[config.mk]
export PLATFORM = asap7
export DESIGN_NAME = spn_req_sequencer
export DESIGN_NICKNAME = d
export VERILOG_FILES = /design/src/rtl/spn_req_sequencer.sv
export SDC_FILE = /design/constraint.sdc
export NUM_CORES = 1
export LEC_CHECK = 0
export BUFFER_PORTS_ARGS = -buffer_cell BUFx2_ASAP7_75t_R
export CAP_MARGIN = 40
export CORE_MARGIN = 1.5
export CORE_UTILIZATION = 30
export CORNER = WC
export DETAILED_ROUTE_END_ITERATION = 7
export MAX_ROUTING_LAYER = M5
export PLACE_DENSITY = 0.51
export SKIP_CTS_REPAIR_TIMING = 1
export SLEW_MARGIN = 5
export SYNTH_ARGS = -nofsm -noshare
export SYNTH_HDL_FRONTEND = slang
export SYNTH_SLANG_ARGS = --single-unit
[constraint.sdc]
# times in ps, capacitances in fF
create_clock -name i_clk -period 620 [get_ports i_clk]
set_clock_uncertainty 15 [all_clocks]
set_input_delay 124 -clock i_clk [delete_from_list [all_inputs] [get_ports i_clk]]
set_output_delay 124 -clock i_clk [all_outputs]
set_load 2 [all_outputs]
[src/rtl/spn_req_sequencer.sv]
// Request front-end for the 3-round SPN core: queues requests, issues one opcode
// pulse per request, captures the core's reply and returns it on a valid/ready port.
//
// state   | meaning
// IDLE    | waiting for a queued request; pops the FIFO head when one is present
// ISSUE   | opcode driven to the core for this single cycle
// CAPTURE | core reply present on its outputs; sampled into the response registers
// HOLD    | response held stable until the downstream accepts it
module spn_req_sequencer #(
    parameter int DEPTH = 4,
    parameter int ERRW  = 8
) (
    input  logic                       i_clk,
    input  logic                       i_rst,
    input  logic                       i_req_valid,
    output logic                       o_req_ready,
    input  logic [1:0]                 i_req_op,
    input  logic [15:0]                i_req_data,
    input  logic [31:0]                i_req_key,
    output logic [1:0]                 o_core_opcode,
    output logic [15:0]                o_core_data_in,
    output logic [31:0]                o_core_key,
    input  logic [1:0]                 i_core_valid,
    input  logic [15:0]                i_core_data_out,
    output logic                       o_rsp_valid,
    input  logic                       i_rsp_ready,
    output logic [15:0]                o_rsp_data,
    output logic [1:0]                 o_rsp_op,
    output logic                       o_rsp_err,
    output logic [ERRW-1:0]            o_err_count,
    output logic [$clog2(DEPTH+1)-1:0] o_fifo_count,
    output logic                       o_busy
);

    localparam int AW = (DEPTH > 1) ? $clog2(DEPTH) : 1;
    localparam int CW = $clog2(DEPTH + 1);
    localparam int EW = 50;

    typedef enum logic [1:0] {
        IDLE    = 2'd0,
        ISSUE   = 2'd1,
        CAPTURE = 2'd2,
        HOLD    = 2'd3
    } state_t;

    state_t          r_state;
    state_t          w_state_nxt;

    logic [EW-1:0]   r_mem [DEPTH];
    logic [AW-1:0]   r_wr_ptr;
    logic [AW-1:0]   r_rd_ptr;
    logic [CW-1:0]   r_count;

    logic [1:0]      r_core_opcode;
    logic [15:0]     r_core_data_in;
    logic [31:0]     r_core_key;
    logic [1:0]      r_issued_op;
    logic            r_rsp_valid;
    logic [15:0]     r_rsp_data;
    logic [1:0]      r_rsp_op;
    logic            r_rsp_err;
    logic [ERRW-1:0] r_err_count;

    logic [EW-1:0]   w_head;
    logic [1:0]      w_head_op;
    logic [15:0]     w_head_data;
    logic [31:0]     w_head_key;
    logic            w_push;
    logic            w_pop;
    logic            w_issue;
    logic            w_illegal;
    logic            w_capture;
    logic            w_rsp_done;
    logic            w_cap_err;
    logic            w_load_err;

    assign w_head      = r_mem[r_rd_ptr];
    assign w_head_op   = w_head[49:48];
    assign w_head_data = w_head[47:32];
    assign w_head_key  = w_head[31:0];

    // No pass-through: a full FIFO refuses the offer even if the head pops this cycle.
    assign o_req_ready = (r_count != CW'(DEPTH));
    assign w_push      = i_req_valid && o_req_ready;
    assign w_pop       = (r_state == IDLE) && (r_count != '0);

    always_ff @(posedge i_clk) begin
        if (i_rst) begin
            r_wr_ptr <= '0;
            r_rd_ptr <= '0;
            r_count  <= '0;
        end else begin
            if (w_push) r_wr_ptr <= r_wr_ptr + AW'(1);
            if (w_pop)  r_rd_ptr <= r_rd_ptr + AW'(1);
            if (w_push && !w_pop)      r_count <= r_count + CW'(1);
            else if (w_pop && !w_push) r_count <= r_count - CW'(1);
        end
    end

    always_ff @(posedge i_clk) begin
        if (w_push) r_mem[r_wr_ptr] <= {i_req_op, i_req_data, i_req_key};
    end

    always_ff @(posedge i_clk) begin
        if (i_rst) r_state <= IDLE;
        else       r_state <= w_state_nxt;
    end

    always_comb begin
        w_state_nxt = r_state;
        case (r_state)
            IDLE:    if (w_pop) w_state_nxt = (w_head_op == 2'b00) ? HOLD : ISSUE;
            ISSUE:   w_state_nxt = CAPTURE;
            CAPTURE: w_state_nxt = HOLD;
            HOLD:    if (i_rsp_ready) w_state_nxt = IDLE;
            default: w_state_nxt = IDLE;
        endcase
    end

    always_comb begin
        w_issue    = 1'b0;
        w_illegal  = 1'b0;
        w_capture  = 1'b0;
        w_rsp_done = 1'b0;
        case (r_state)
            IDLE: begin
                w_issue   = w_pop && (w_head_op != 2'b00);
                w_illegal = w_pop && (w_head_op == 2'b00);
            end
            CAPTURE: w_capture  = 1'b1;
            HOLD:    w_rsp_done = i_rsp_ready;
            default: ;
        endcase
    end

    // Op 11 is sent to the core on purpose but always reported as an error.
    assign w_cap_err  = (r_issued_op == 2'b11) || (i_core_valid != r_issued_op);
    assign w_load_err = w_illegal || (w_capture && w_cap_err);

    always_ff @(posedge i_clk) begin
        if (i_rst) begin
            r_core_opcode  <= 2'b00;
            r_core_data_in <= '0;
            r_core_key     <= '0;
            r_issued_op    <= 2'b00;
            r_rsp_valid    <= 1'b0;
            r_rsp_data     <= '0;
            r_rsp_op       <= 2'b00;
            r_rsp_err      <= 1'b0;
            r_err_count    <= '0;
        end else begin
            r_core_opcode <= w_issue ? w_head_op : 2'b00;
            if (w_issue) begin
                r_core_data_in <= w_head_data;
                r_core_key     <= w_head_key;
                r_issued_op    <= w_head_op;
            end
            if (w_illegal) begin
                r_rsp_valid <= 1'b1;
                r_rsp_data  <= '0;
                r_rsp_op    <= 2'b00;
                r_rsp_err   <= 1'b1;
            end else if (w_capture) begin
                r_rsp_valid <= 1'b1;
                r_rsp_data  <= w_cap_err ? 16'h0000 : i_core_data_out;
                r_rsp_op    <= r_issued_op;
                r_rsp_err   <= w_cap_err;
            end else if (w_rsp_done) begin
                r_rsp_valid <= 1'b0;
            end
            if (w_load_err && (r_err_count != '1)) r_err_count <= r_err_count + ERRW'(1);
        end
    end

    assign o_core_opcode  = r_core_opcode;
    assign o_core_data_in = r_core_data_in;
    assign o_core_key     = r_core_key;
    assign o_rsp_valid    = r_rsp_valid;
    assign o_rsp_data     = r_rsp_data;
    assign o_rsp_op       = r_rsp_op;
    assign o_rsp_err      = r_rsp_err;
    assign o_err_count    = r_err_count;
    assign o_fifo_count   = r_count;
    assign o_busy         = (r_state != IDLE) || (r_count != '0);

endmodule

## Yosys cells after proc, flatten, opt, wreduce, memory -nomap -nowiden

Memory sizes are Yosys's and may differ from the RTL's. A register that Yosys moved wholly into a read port is not among the register bits.
Index checks and enable logic that the tools add are counted.

| storage, ports and cells | value |
|---|---|
| register bits | 89 |
| memory bits (writable) | 200 |
| input port bits | 72 |
| output and inout port bits | 83 |
| logic and storage cells | 73 |
| memories | 1 |

| cells by class | value |
|---|---|
| $add $sub $neg | 5 |
| eq/ne operators | 9 |
| muxes and demuxes | 20 |
| bitwise logic cells | 1 |
| reductions and logical operators | 24 |

Memories:

| name | depth | bits a word | read ports | clocked after Yosys merged registers in | wr ports | RTL line | text |
|---|---|---|---|---|---|---|---|
| r_mem | 4 | 50 | 1 | 1 | 1 | 49 | `logic [EW-1:0] r_mem [DEPTH];` |

Operators by type and width:

| operator | number |
|---|---|
| 16-bit 2-to-1 mux | 1 |
| 1-bit 2-to-1 mux | 11 |
| 2-bit 2-to-1 mux | 5 |
| 8-bit by 1-bit adder with 8-bit output (second input constant) | 1 |
| 1-bit logical AND | 8 |
| 8-bit != test (second input constant) | 1 |
| 2-bit case mux with 4 select lines | 1 |
| 2-bit nonzero test | 4 |
| 2-bit == test (second input constant) | 3 |
| 3-bit 2-to-1 mux | 2 |
| 3-bit nonzero test | 2 |
| 2-bit by 1-bit adder with 2-bit output (second input constant) | 2 |
| 2-bit zero test | 2 |
| 2-bit != test (second input constant) | 2 |
| 2-bit OR reduction | 2 |
| 3-bit by 1-bit adder with 3-bit output (second input constant) | 1 |
| 1-bit logical OR | 3 |
| 3-bit != test (second input constant) | 1 |
| 3-bit by 1-bit subtractor with 3-bit output (second input constant) | 1 |
| 2-bit by 1-bit == test with 1-bit output (second input constant) | 1 |
| 1-bit zero test | 2 |
| 2-bit != test | 1 |
| 2-bit AND reduction | 1 |
| 1-bit NOT | 1 |

## Depth between registers and ports, before layout

Gate-level depths: netlist of the first run.

| logic depth | value |
|---|---|
| word-level depth | 6 |
| depth in mapped cells | 9 |
| depth with buffers taken out | 6 |

## Least setup slack after synthesis of the first run

No wires, ideal clock.

| timing | value |
|---|---|
| kind | in2reg |
| from | input i_core_valid[1] |
| to | register r_err_count[2], in the netlist o_err_count[2] |
| setup time | 7.9 ps |
| arrival time | 454.2 ps |
| required time | 597.1 ps |
| slack | 142.9 ps |
| stages | 8 |
| buffers on the path | 2 |
| cell sequence | INVx1 -> OR4x1 -> OA211x2 -> BUFx2 -> OA211x2 -> AO21x1 -> OA211x2 -> BUFx6f |

| on the way | value |
|---|---|
| longest elaborated chain between the ends | 5 |

Ends and longest elaborated chain:

| item | RTL line | text |
|---|---|---|
| start, declared | 23 | `input logic [1:0] i_core_valid,` |
| 2-bit != test | 137 | `assign w_cap_err = (r_issued_op == 2'b11) \|\| (i_core_valid != r_issued_op);` |
| 1-bit logical OR | 137 |  |
| 1-bit logical AND | 138 | `assign w_load_err = w_illegal \|\| (w_capture && w_cap_err);` |
| 1-bit logical OR | 138 |  |
| 1-bit logical AND | 171 | `if (w_load_err && (r_err_count != '1)) r_err_count <= r_err_count + ERRW'(1);` |
| end signal, assigned | 171 |  |
| end, declared | 62 | `logic [ERRW-1:0] r_err_count;` |

No other way between the ends.
A chain may end at the register's enable or synchronous reset.

## Worst setup path after layout of the first run

| timing | value |
|---|---|
| from | register r_state[1] |
| to | output o_busy |

| on the way | value |
|---|---|
| longest elaborated chain between the ends | 2 |

Ends and longest elaborated chain:

| item | RTL line | text |
|---|---|---|
| start, declared | 46 | `state_t r_state;` |
| start signal, assigned | 106 | `else r_state <= w_state_nxt;` |
| 2-bit nonzero test | 184 | `assign o_busy = (r_state != IDLE) \|\| (r_count != '0);` |
| 1-bit logical OR | 184 |  |
| end, declared | 32 | `output logic o_busy` |

No other way between the ends.

==> results of run 1 <==
-- metrics by stage --
| step | total power [mW] | std cells | util [%] |
|---|---|---|---|
| global placement | 1.450 | 1614 | 31.98 |
| finish | 1.771 | 1646 | 33.21 |
| detailed placement | 1.453 | 1614 | 31.98 |
| CTS | 1.788 | 1646 | 33.21 |
| floorplan | 1.363 | 1376 | - |
| global route | 1.839 | 1646 | 33.21 |
-- cell usage in the layout (no fill, tap or decap), types with 3 or more instances in the layout --
cell type / count
BUFx2_ASAP7_75t_R: 168
INVx3_ASAP7_75t_R: 5
BUFx3_ASAP7_75t_R: 6
NOR2x1_ASAP7_75t_R: 203
AO21x1_ASAP7_75t_R: 315
OR2x2_ASAP7_75t_R: 50
BUFx8_ASAP7_75t_R: 3
OA21x2_ASAP7_75t_R: 56
AND3x1_ASAP7_75t_R: 8
AOI21x1_ASAP7_75t_R: 3
AO211x2_ASAP7_75t_R: 4
DFFHQNx1_ASAP7_75t_R: 289
INVx2_ASAP7_75t_R: 3
OR3x1_ASAP7_75t_R: 10
OAI21x1_ASAP7_75t_R: 7
BUFx16f_ASAP7_75t_R: 16
INVx1_ASAP7_75t_R: 90
OR4x1_ASAP7_75t_R: 3
AOI211x1_ASAP7_75t_R: 6
OAI22x1_ASAP7_75t_R: 48
AND2x2_ASAP7_75t_R: 110
NAND2x1_ASAP7_75t_R: 8
OA211x2_ASAP7_75t_R: 23
BUFx5_ASAP7_75t_R: 4
XNOR2x2_ASAP7_75t_R: 8
BUFx6f_ASAP7_75t_R: 3
-- cell families (layout without fill, tap and decap cells) --
kind of cell | Yosys count | count (layout)
AND/OR/NAND/NOR | 400 | 400
XOR/XNOR | 8 | 8
AO/OA/AOI/OAI | 463 | 463
flip-flops | 291 | 291
buffers and inverters | 214 | 304
-- final cells by class --
class                      count  area share, %
clock buffer                  27          3.486
sequential                   291          42.83
inverter                      95          2.162
clock inverter                 5         0.2059
tap                          180          2.647
timing repair buffer         177          6.751
multi-input combinational    871          41.92
-- worst max-delay path, stage by stage, from the launching register on --
cell	delay, ps
DFFHQNx1_ASAP7_75t_R	101
AND2x4_ASAP7_75t_R	46
AND3x1_ASAP7_75t_R	46
NAND2x1_ASAP7_75t_R	26
BUFx2_ASAP7_75t_R	42
-- power breakdown --
group          internal (mW)  leakage [nW]  total (mW)  switching (mW)
Sequential             0.715           857       0.815          0.0999
Clock                  0.184           153       0.339           0.154
Combinational          0.350          1340       0.617           0.266
Total                   1.25          2350        1.77           0.520
-- routing by layer --
metal / routed length [um] / up-vias / GRT usage, % / part of all wire, %
M1: - / 4658 / - / -
M2: 1789 / 6045 / 14.90 / 46
M3: 1698 / 378 / 11.19 / 44
M4: 256 / 106 / 1.596 / 6.6
M5: 138 / 0 / 1.591 / 3.6
M6: 0 / 0 / - / 0
M7: 0 / - / - / 0
-- worst max path at each step --
| stage | slack [ps] | depth (start not counted) | end |
|---|---|---|---|
| after global routing | 75 | 4 | o_busy |
| after CTS | 82 | 4 | o_busy |
| after global placement | 110 | 6 | o_core_key[27]$_SDFFE_PP0P_ |
| after detailed placement | 103 | 6 | o_core_key[27]$_SDFFE_PP0P_ |
| final | 92 | 4 | o_busy |
| after floorplan | 143 | 8 | o_err_count[2]$_SDFFE_PP0P_ |
-- sequential cells by signal (all words and copies together) (netlist names), 2 cells and up, named ones only --
name and flops:
o_rsp_data 16, o_rsp_op 2, o_core_opcode 2, r_issued_op 2
o_err_count 8, r_wr_ptr 2, o_core_key 32, r_rd_ptr 2
o_core_data_in 16, r_mem 200, o_fifo_count 3, r_state 2
==> metrics.md, run 1 <==
| Metric | Value |
|---|---|
| Maximum VDD drop | `0.002661 V` |
| R2r worst-path depth | `6` |
| Clock Path Buffers | `3` |
| Simple-gate area share of the yosys netlist | `19.61%` |
| Clock insertion delay at the later pin of the skew report | `125 ps` |
| Total number of placement rows | `90` |
| Count of unique library cells instantiated by Yosys | `29` |
| Initial core utilization | `30.42%` |
| Boundary Pins | `155` |
| Average footprint of a synthesized cell | `0.1320 um2` |
| #FFs+latches synth | `291` |
| Yosys top cell area share | `46.73%` |
| Total clock sinks | `291` |
| Xor/xnor cell area share of the yosys netlist | `0.7065%` |
| 1st-iter DRT viols | `273` |
| Height of the die | `27.60 um` |
| Clock transition at the registers of the reported paths | `23 ps` |
| Static Leak | `2351 nW` |
| Via count of the first global-routing pass | `10510` |
| Placement-stage cell area | `190.9 um2` |
| Routed wire length per instance | `2.360 um` |
| Die Outline Area | `761.9 um2` |
| Area growth syn-to-layout | `9.177%` |
| Arrival time worst endpoint | `389 ps` |
| Routability cong. | `0.5619` |
| Launch point of the worst path | `r_state[1]$_SDFFE_PP0P_` |
| Most used standard cell by instance count after synthesis | `AO21x1_ASAP7_75t_R` |
| Chip width | `27.60 um` |
| Number of failing setup endpoints in the final timing report | `0` |
| Data required time of the worst path | `481 ps` |
| Top cells by area, synth | `DFFHQNx1_ASAP7_75t_R, AO21x1_ASAP7_75t_R, NOR2x1_ASAP7_75t_R` |
| Status | `completed` |
| Fraction of final layout cells sized beyond drive strength 1 | `32.20%` |
| Maximum number of pins on one net before global-route repair | `73` |
| Max-slew headroom | `27.87%` |
| Detail Route Antenna Nets | `0` |
| Async SR Flop Fraction | `0%` |
| Final instance area | `198.3 um2` |
| Global routing usage summed across all routing layers | `7.792%` |
| Sequential share of the synthesized area | `46.73%` |
| Period utilisation layout | `85.11%` |
| Clock root buffer | `BUFx8_ASAP7_75t_R` |
| Number of filler instances in the final layout | `2746` |
| Dominant combinational cell family by area after synthesis | `compound AO/OA/AOI/OAI gates` |
| Total power density per cell area | `8932 nW/um2` |
| Total standard cell area after synthesis | `181.6 um2` |
| Net total in the final layout | `1526` |
| Number of detailed-route iterations in the first pass | `4` |
| Actual transition at the worst max-transition pin | `230.8 ps` |
| Achievable Freq | `1895 MHz` |
| Final Hold Slack | `22.18 ps` |
| Largest driver fanout on the critical path | `6` |
| Min cycle time layout | `527.7 ps` |
| Unrepaired setup endpoints after global routing | `false` |
| Startpoint kind of the worst setup timing path | `flip-flop` |
| Area of the multi-input gates | `83.11 um2` |
| Endpoint with the worst hold slack | `r_mem[1][44]$_DFFE_PP_` |
| Syn. warnings | `1` |
| Syn nets | `1448` |
| Smallest setup slack after layout | `92.34 ps` |
| TritonCTS clock tree | `done` |
| Most used flip-flop cell after synthesis | `DFFHQNx1_ASAP7_75t_R` |
| Pins Over Slew Limit | `0` |
| Number of instances in the synthesized netlist | `1376` |
| Hold WC Path Type | `primary input to flip-flop` |
| Internal reg-to-reg setup slack | `94 ps` |
| Number of cells on the worst hold path | `2` |
| Crit. End Element | `output pin` |
| TNS Setup | `0 ps` |
| Wire length of the first global-routing pass | `5901 um` |
| Leading area contributor after synthesis | `DFFHQNx1_ASAP7_75t_R` |
| Final HPWL DP | `2531 um` |
| Post-synthesis adder-cell area fraction | `0%` |
| Via density per instance | `6.796` |
| CTS H-Tree Depth | `1` |
| Via count of the routed design | `11190` |
| Most frequent cells after synthesis | `AO21x1_ASAP7_75t_R, DFFHQNx1_ASAP7_75t_R, NOR2x1_ASAP7_75t_R, AND2x2_ASAP7_75t_R, INVx1_ASAP7_75t_R` |
| Number of buffers added by the clock tree synthesis step | `18` |
| Port Buf Inserts | `154` |
| Worst-case setup slack after placement | `103.5 ps` |
| Final-report hold violation count | `0` |
| Kind of critical path | `flip-flop to output pin` |
| Compound-gate portion of the synthesized area | `25.44%` |
| Area of the core | `597.1 um2` |
| Total of max-cap violations | `0` |
| Capturing point of the worst reg2reg path | `o_core_key[1]$_SDFFE_PP0P_` |
| Seq. cell area | `84.91 um2` |
| Remaining routing DRC violations | `0` |
| Hold_sp | `i_req_data[12]` |
| Number of inserted diodes | `0` |
| Total overflow reported by the global router | `0` |
| Sum of routed wire length over all layers | `3884 um` |
No activity file was read; power rests on OpenSTA's default activity.
==> run 2, diff against run 1 <==
==> constraint.sdc (replaced) <==
# times in ps, capacitances in fF
create_clock -name i_clk -period 600 [get_ports i_clk]
set_clock_uncertainty 15 [all_clocks]
set_input_delay 120 -clock i_clk [delete_from_list [all_inputs] [get_ports i_clk]]
set_output_delay 120 -clock i_clk [all_outputs]
set_load 2 [all_outputs]
==> run 2 against run 1 <==
  * Cell count about the same
  * Global-route usage increased by 0.16 points
  * Critical path depth increased by 2
  * Sequential power increased by 3.6%
  * Largest cell class unchanged
  * Highest routed layer unchanged
==> metrics.md, run 2 (same netlist as run 1, synthesis figures left out) <==
| Metric | Value |
|---|---|
| Cell family with the largest share of critical-path delay | `compound AO/OA/AOI/OAI gates (was simple AND/OR/NAND/NOR gates)` |
| Global routing usage summed across all routing layers | `7.957% (was 7.792%)` |
| Initial core utilization | `30.42% (unchanged)` |
| Sw Ratio | `28.89% (was 29.36%)` |
| Final Hold Slack | `17.10 ps (was 22.18 ps)` |
| Via count of the first global-routing pass | `10580 (was 10510)` |
| Max-slew headroom | `29.95% (was 27.87%)` |
| Internal power of the cells | `1.333 mW (was 1.249 mW)` |
| Critical path's largest stage delay | `131 ps (was 101 ps)` |
| Clock root buffer | `BUFx8_ASAP7_75t_R (unchanged)` |
| Number of filler instances in the final layout | `2780 (was 2746)` |
| Chip width | `27.60 um (unchanged)` |
| Pins Over Slew Limit | `0 (unchanged)` |
| Final-report hold violation count | `0 (unchanged)` |
| Total power density per cell area | `9398 nW/um2 (was 8932 nW/um2)` |
| Height of the die | `27.60 um (unchanged)` |
| Status | `completed (unchanged)` |
| Number of failing setup endpoints in the final timing report | `0 (unchanged)` |
| Sequential share of power | `44.9% (was 46.0%)` |
| Kind of critical path | `flip-flop to flip-flop (was flip-flop to output pin)` |
| Achievable Freq | `1861 MHz` |
| Boundary Pins | `155 (unchanged)` |
| Routed wire length per instance | `2.398 um (was 2.360 um)` |
| Placement-stage cell area | `190.9 um2 (about the same)` |
| TritonCTS clock tree | `done (unchanged)` |
| Actual transition at the worst max-transition pin | `224.2 ps (was 230.8 ps)` |
| Hold WC Path Type | `primary input to flip-flop (unchanged)` |
| Slowest cell on the critical path | `DFFHQNx3_ASAP7_75t_R (was DFFHQNx1_ASAP7_75t_R)` |
| Total clock sinks | `291 (unchanged)` |
| Crit. End Element | `flip-flop (was output pin)` |
| Unrepaired setup endpoints after global routing | `false (unchanged)` |
| Clock transition at the registers of the reported paths | `27 ps (was 23 ps)` |
| Number of detailed-route iterations in the first pass | `4 (unchanged)` |
| Number of cells on the worst hold path | `2 (unchanged)` |
| Largest driver fanout on the critical path | `25 (was 6)` |
| Fraction of final layout cells sized beyond drive strength 1 | `32.15% (was 32.20%)` |
| Wire length of the first global-routing pass | `6002 um (was 5901 um)` |
| Register name with the most flops | `r_mem (unchanged)` |
| Arrival time worst endpoint | `611 ps (was 389 ps)` |
| Final instance area | `199.8 um2 (was 198.3 um2)` |
| Maximum VDD drop | `0.002465 V (was 0.002661 V)` |
| Startpoint kind of the worst setup timing path | `flip-flop (unchanged)` |
| Most common cell after layout, fill and taps aside | `AO21x1_ASAP7_75t_R (unchanged)` |
| Leading cell types in the layout, fill and taps excluded | `AO21x1_ASAP7_75t_R, DFFHQNx1_ASAP7_75t_R, NOR2x1_ASAP7_75t_R (unchanged)` |
| Via count of the routed design | `11220 (was 11190)` |
| Cell depth of the worst setup path | `6 (was 4)` |
| Maximum number of pins on one net before global-route repair | `59 (was 73)` |
| Total overflow reported by the global router | `0 (unchanged)` |
| Detail Route Antenna Nets | `0 (unchanged)` |
| Min cycle time layout | `537.3 ps` |
| Total of max-cap violations | `0 (unchanged)` |
| Clock Path Buffers | `3 (unchanged)` |
| Final HPWL DP | `2479 um (was 2531 um)` |
| CTS H-Tree Depth | `1 (unchanged)` |
| Total number of placement rows | `90 (unchanged)` |
| Routability cong. | `0.5615 (was 0.5619)` |
| Clock share of power | `21.2% (was 19.1%)` |
| Number of flip-flops under the largest register name | `200 (unchanged)` |
| Static Leak | `2385 nW (was 2351 nW)` |
| Area growth syn-to-layout | `10.01% (was 9.177%)` |
| 1st-iter DRT viols | `281 (was 273)` |
| Sequence of cells on the critical path | `INVx5 > AOI211x1 > OR4x1 > AO21x2 > BUFx6f > OAI22x1 (was AND2x4 > AND3x1 > NAND2x1 > BUFx2)` |
| Number of inserted diodes | `0 (unchanged)` |
| NetSw | `0.5423 mW (was 0.5200 mW)` |
| Via density per instance | `6.823 (was 6.796)` |
| Port Buf Inserts | `154 (unchanged)` |
| Clock insertion delay at the later pin of the skew report | `127 ps (was 125 ps)` |
| Sum of routed wire length over all layers | `3945 um (was 3884 um)` |
| Die Outline Area | `761.9 um2 (unchanged)` |
| Number of buffers added by the clock tree synthesis step | `19 (was 18)` |
| Remaining routing DRC violations | `0 (unchanged)` |
| Net total in the final layout | `1525 (was 1526)` |
| Data required time of the worst path | `673 ps (was 481 ps)` |
| Area of the core | `597.1 um2 (unchanged)` |
| TNS Setup | `0 ps (unchanged)` |
| R2r worst-path depth | `6 (unchanged)` |
| Relative contribution of combinational cells to total power | `33.9% (was 34.8%)` |
| Worst path bufs/invs | `2 (was 1)` |
| Period utilisation layout | `89.55%` |
==> run 2: changes by cell type in the layout (fill, tap and decap cells not counted) <==
cell | before | now
BUFx2_ASAP7_75t_R | 168 | 162
BUFx24_ASAP7_75t_R | 1 | 4
INVx3_ASAP7_75t_R | 5 | 2
BUFx5_ASAP7_75t_R | 4 | 6
BUFx10_ASAP7_75t_R | 2 | 3
BUFx3_ASAP7_75t_R | 6 | 7
CKINVDCx6p67_ASAP7_75t_R | 0 | 1
INVx5_ASAP7_75t_R | 1 | 2
INVx6_ASAP7_75t_R | 1 | 0
==> run 2: layer usage <==
layer  track usage, %  part of all wire [%]  wire length (um)
M7                  -                     0                 0
M6                  -                     0                 0
M5              1.878                   4.7               185
M4              1.631                   5.9               232
M3              10.96                    42              1650
M2              15.55                    48              1876
==> run 2: final timing paths <==
kind	startpoint	endpoint	slack, ps
min	i_req_key[26]	r_mem[3][26]$_DFFE_PP_	17
min reg2reg	o_core_key[18]$_SDFFE_PP0P_	o_core_key[18]$_SDFFE_PP0P_	62
max	flip-flop	o_core_key[6]$_SDFFE_PP0P_	63
max reg2reg	flip-flop	o_core_key[6]$_SDFFE_PP0P_	63
==> run 2: final cells by class <==
class	instances	area [um2]	area share (%)
clock inverters	3	0.5249	0.2627
inverters	95	4.287	2.146
clock buffers	30	8.354	4.182
repair buffers	175	13.34	6.678
multi-input cells	871	83.11	41.60
flip-flops and latches	291	84.91	42.50
well taps	180	5.249	2.627
==> run 2: worst register-to-register path: cells and delay by family (launching register included) <==
kind / cells / stage delay [ps]
compound gates: 3 / 175
buf+inv: 2 / 96
simple gates: 1 / 82
flops: 1 / 131
==> run 2: power groups by stage <==
| stage | Sequential, mW | Clock, mW | Combinational, mW |
|---|---|---|---|
| global route | 0.854 | 0.420 | 0.676 |
| global placement | 0.860 | 0 | 0.639 |
| CTS | 0.845 | 0.407 | 0.644 |
| floorplan | 0.845 | 0 | 0.563 |
| finish | 0.844 | 0.397 | 0.636 |
| detailed placement | 0.860 | 0 | 0.641 |
==> run 2: stage by stage <==
stage                     utilization (%)  instances  worst slack [ps]  total power [mW]
after floorplan                         -       1376             126.9             1.409
after global placement              31.97       1612             91.12             1.499
after detailed placement            31.97       1612             85.09             1.501
after CTS                           33.46       1645             70.29             1.896
after global routing                33.46       1645             47.24             1.950
final                               33.46       1645             62.69             1.877
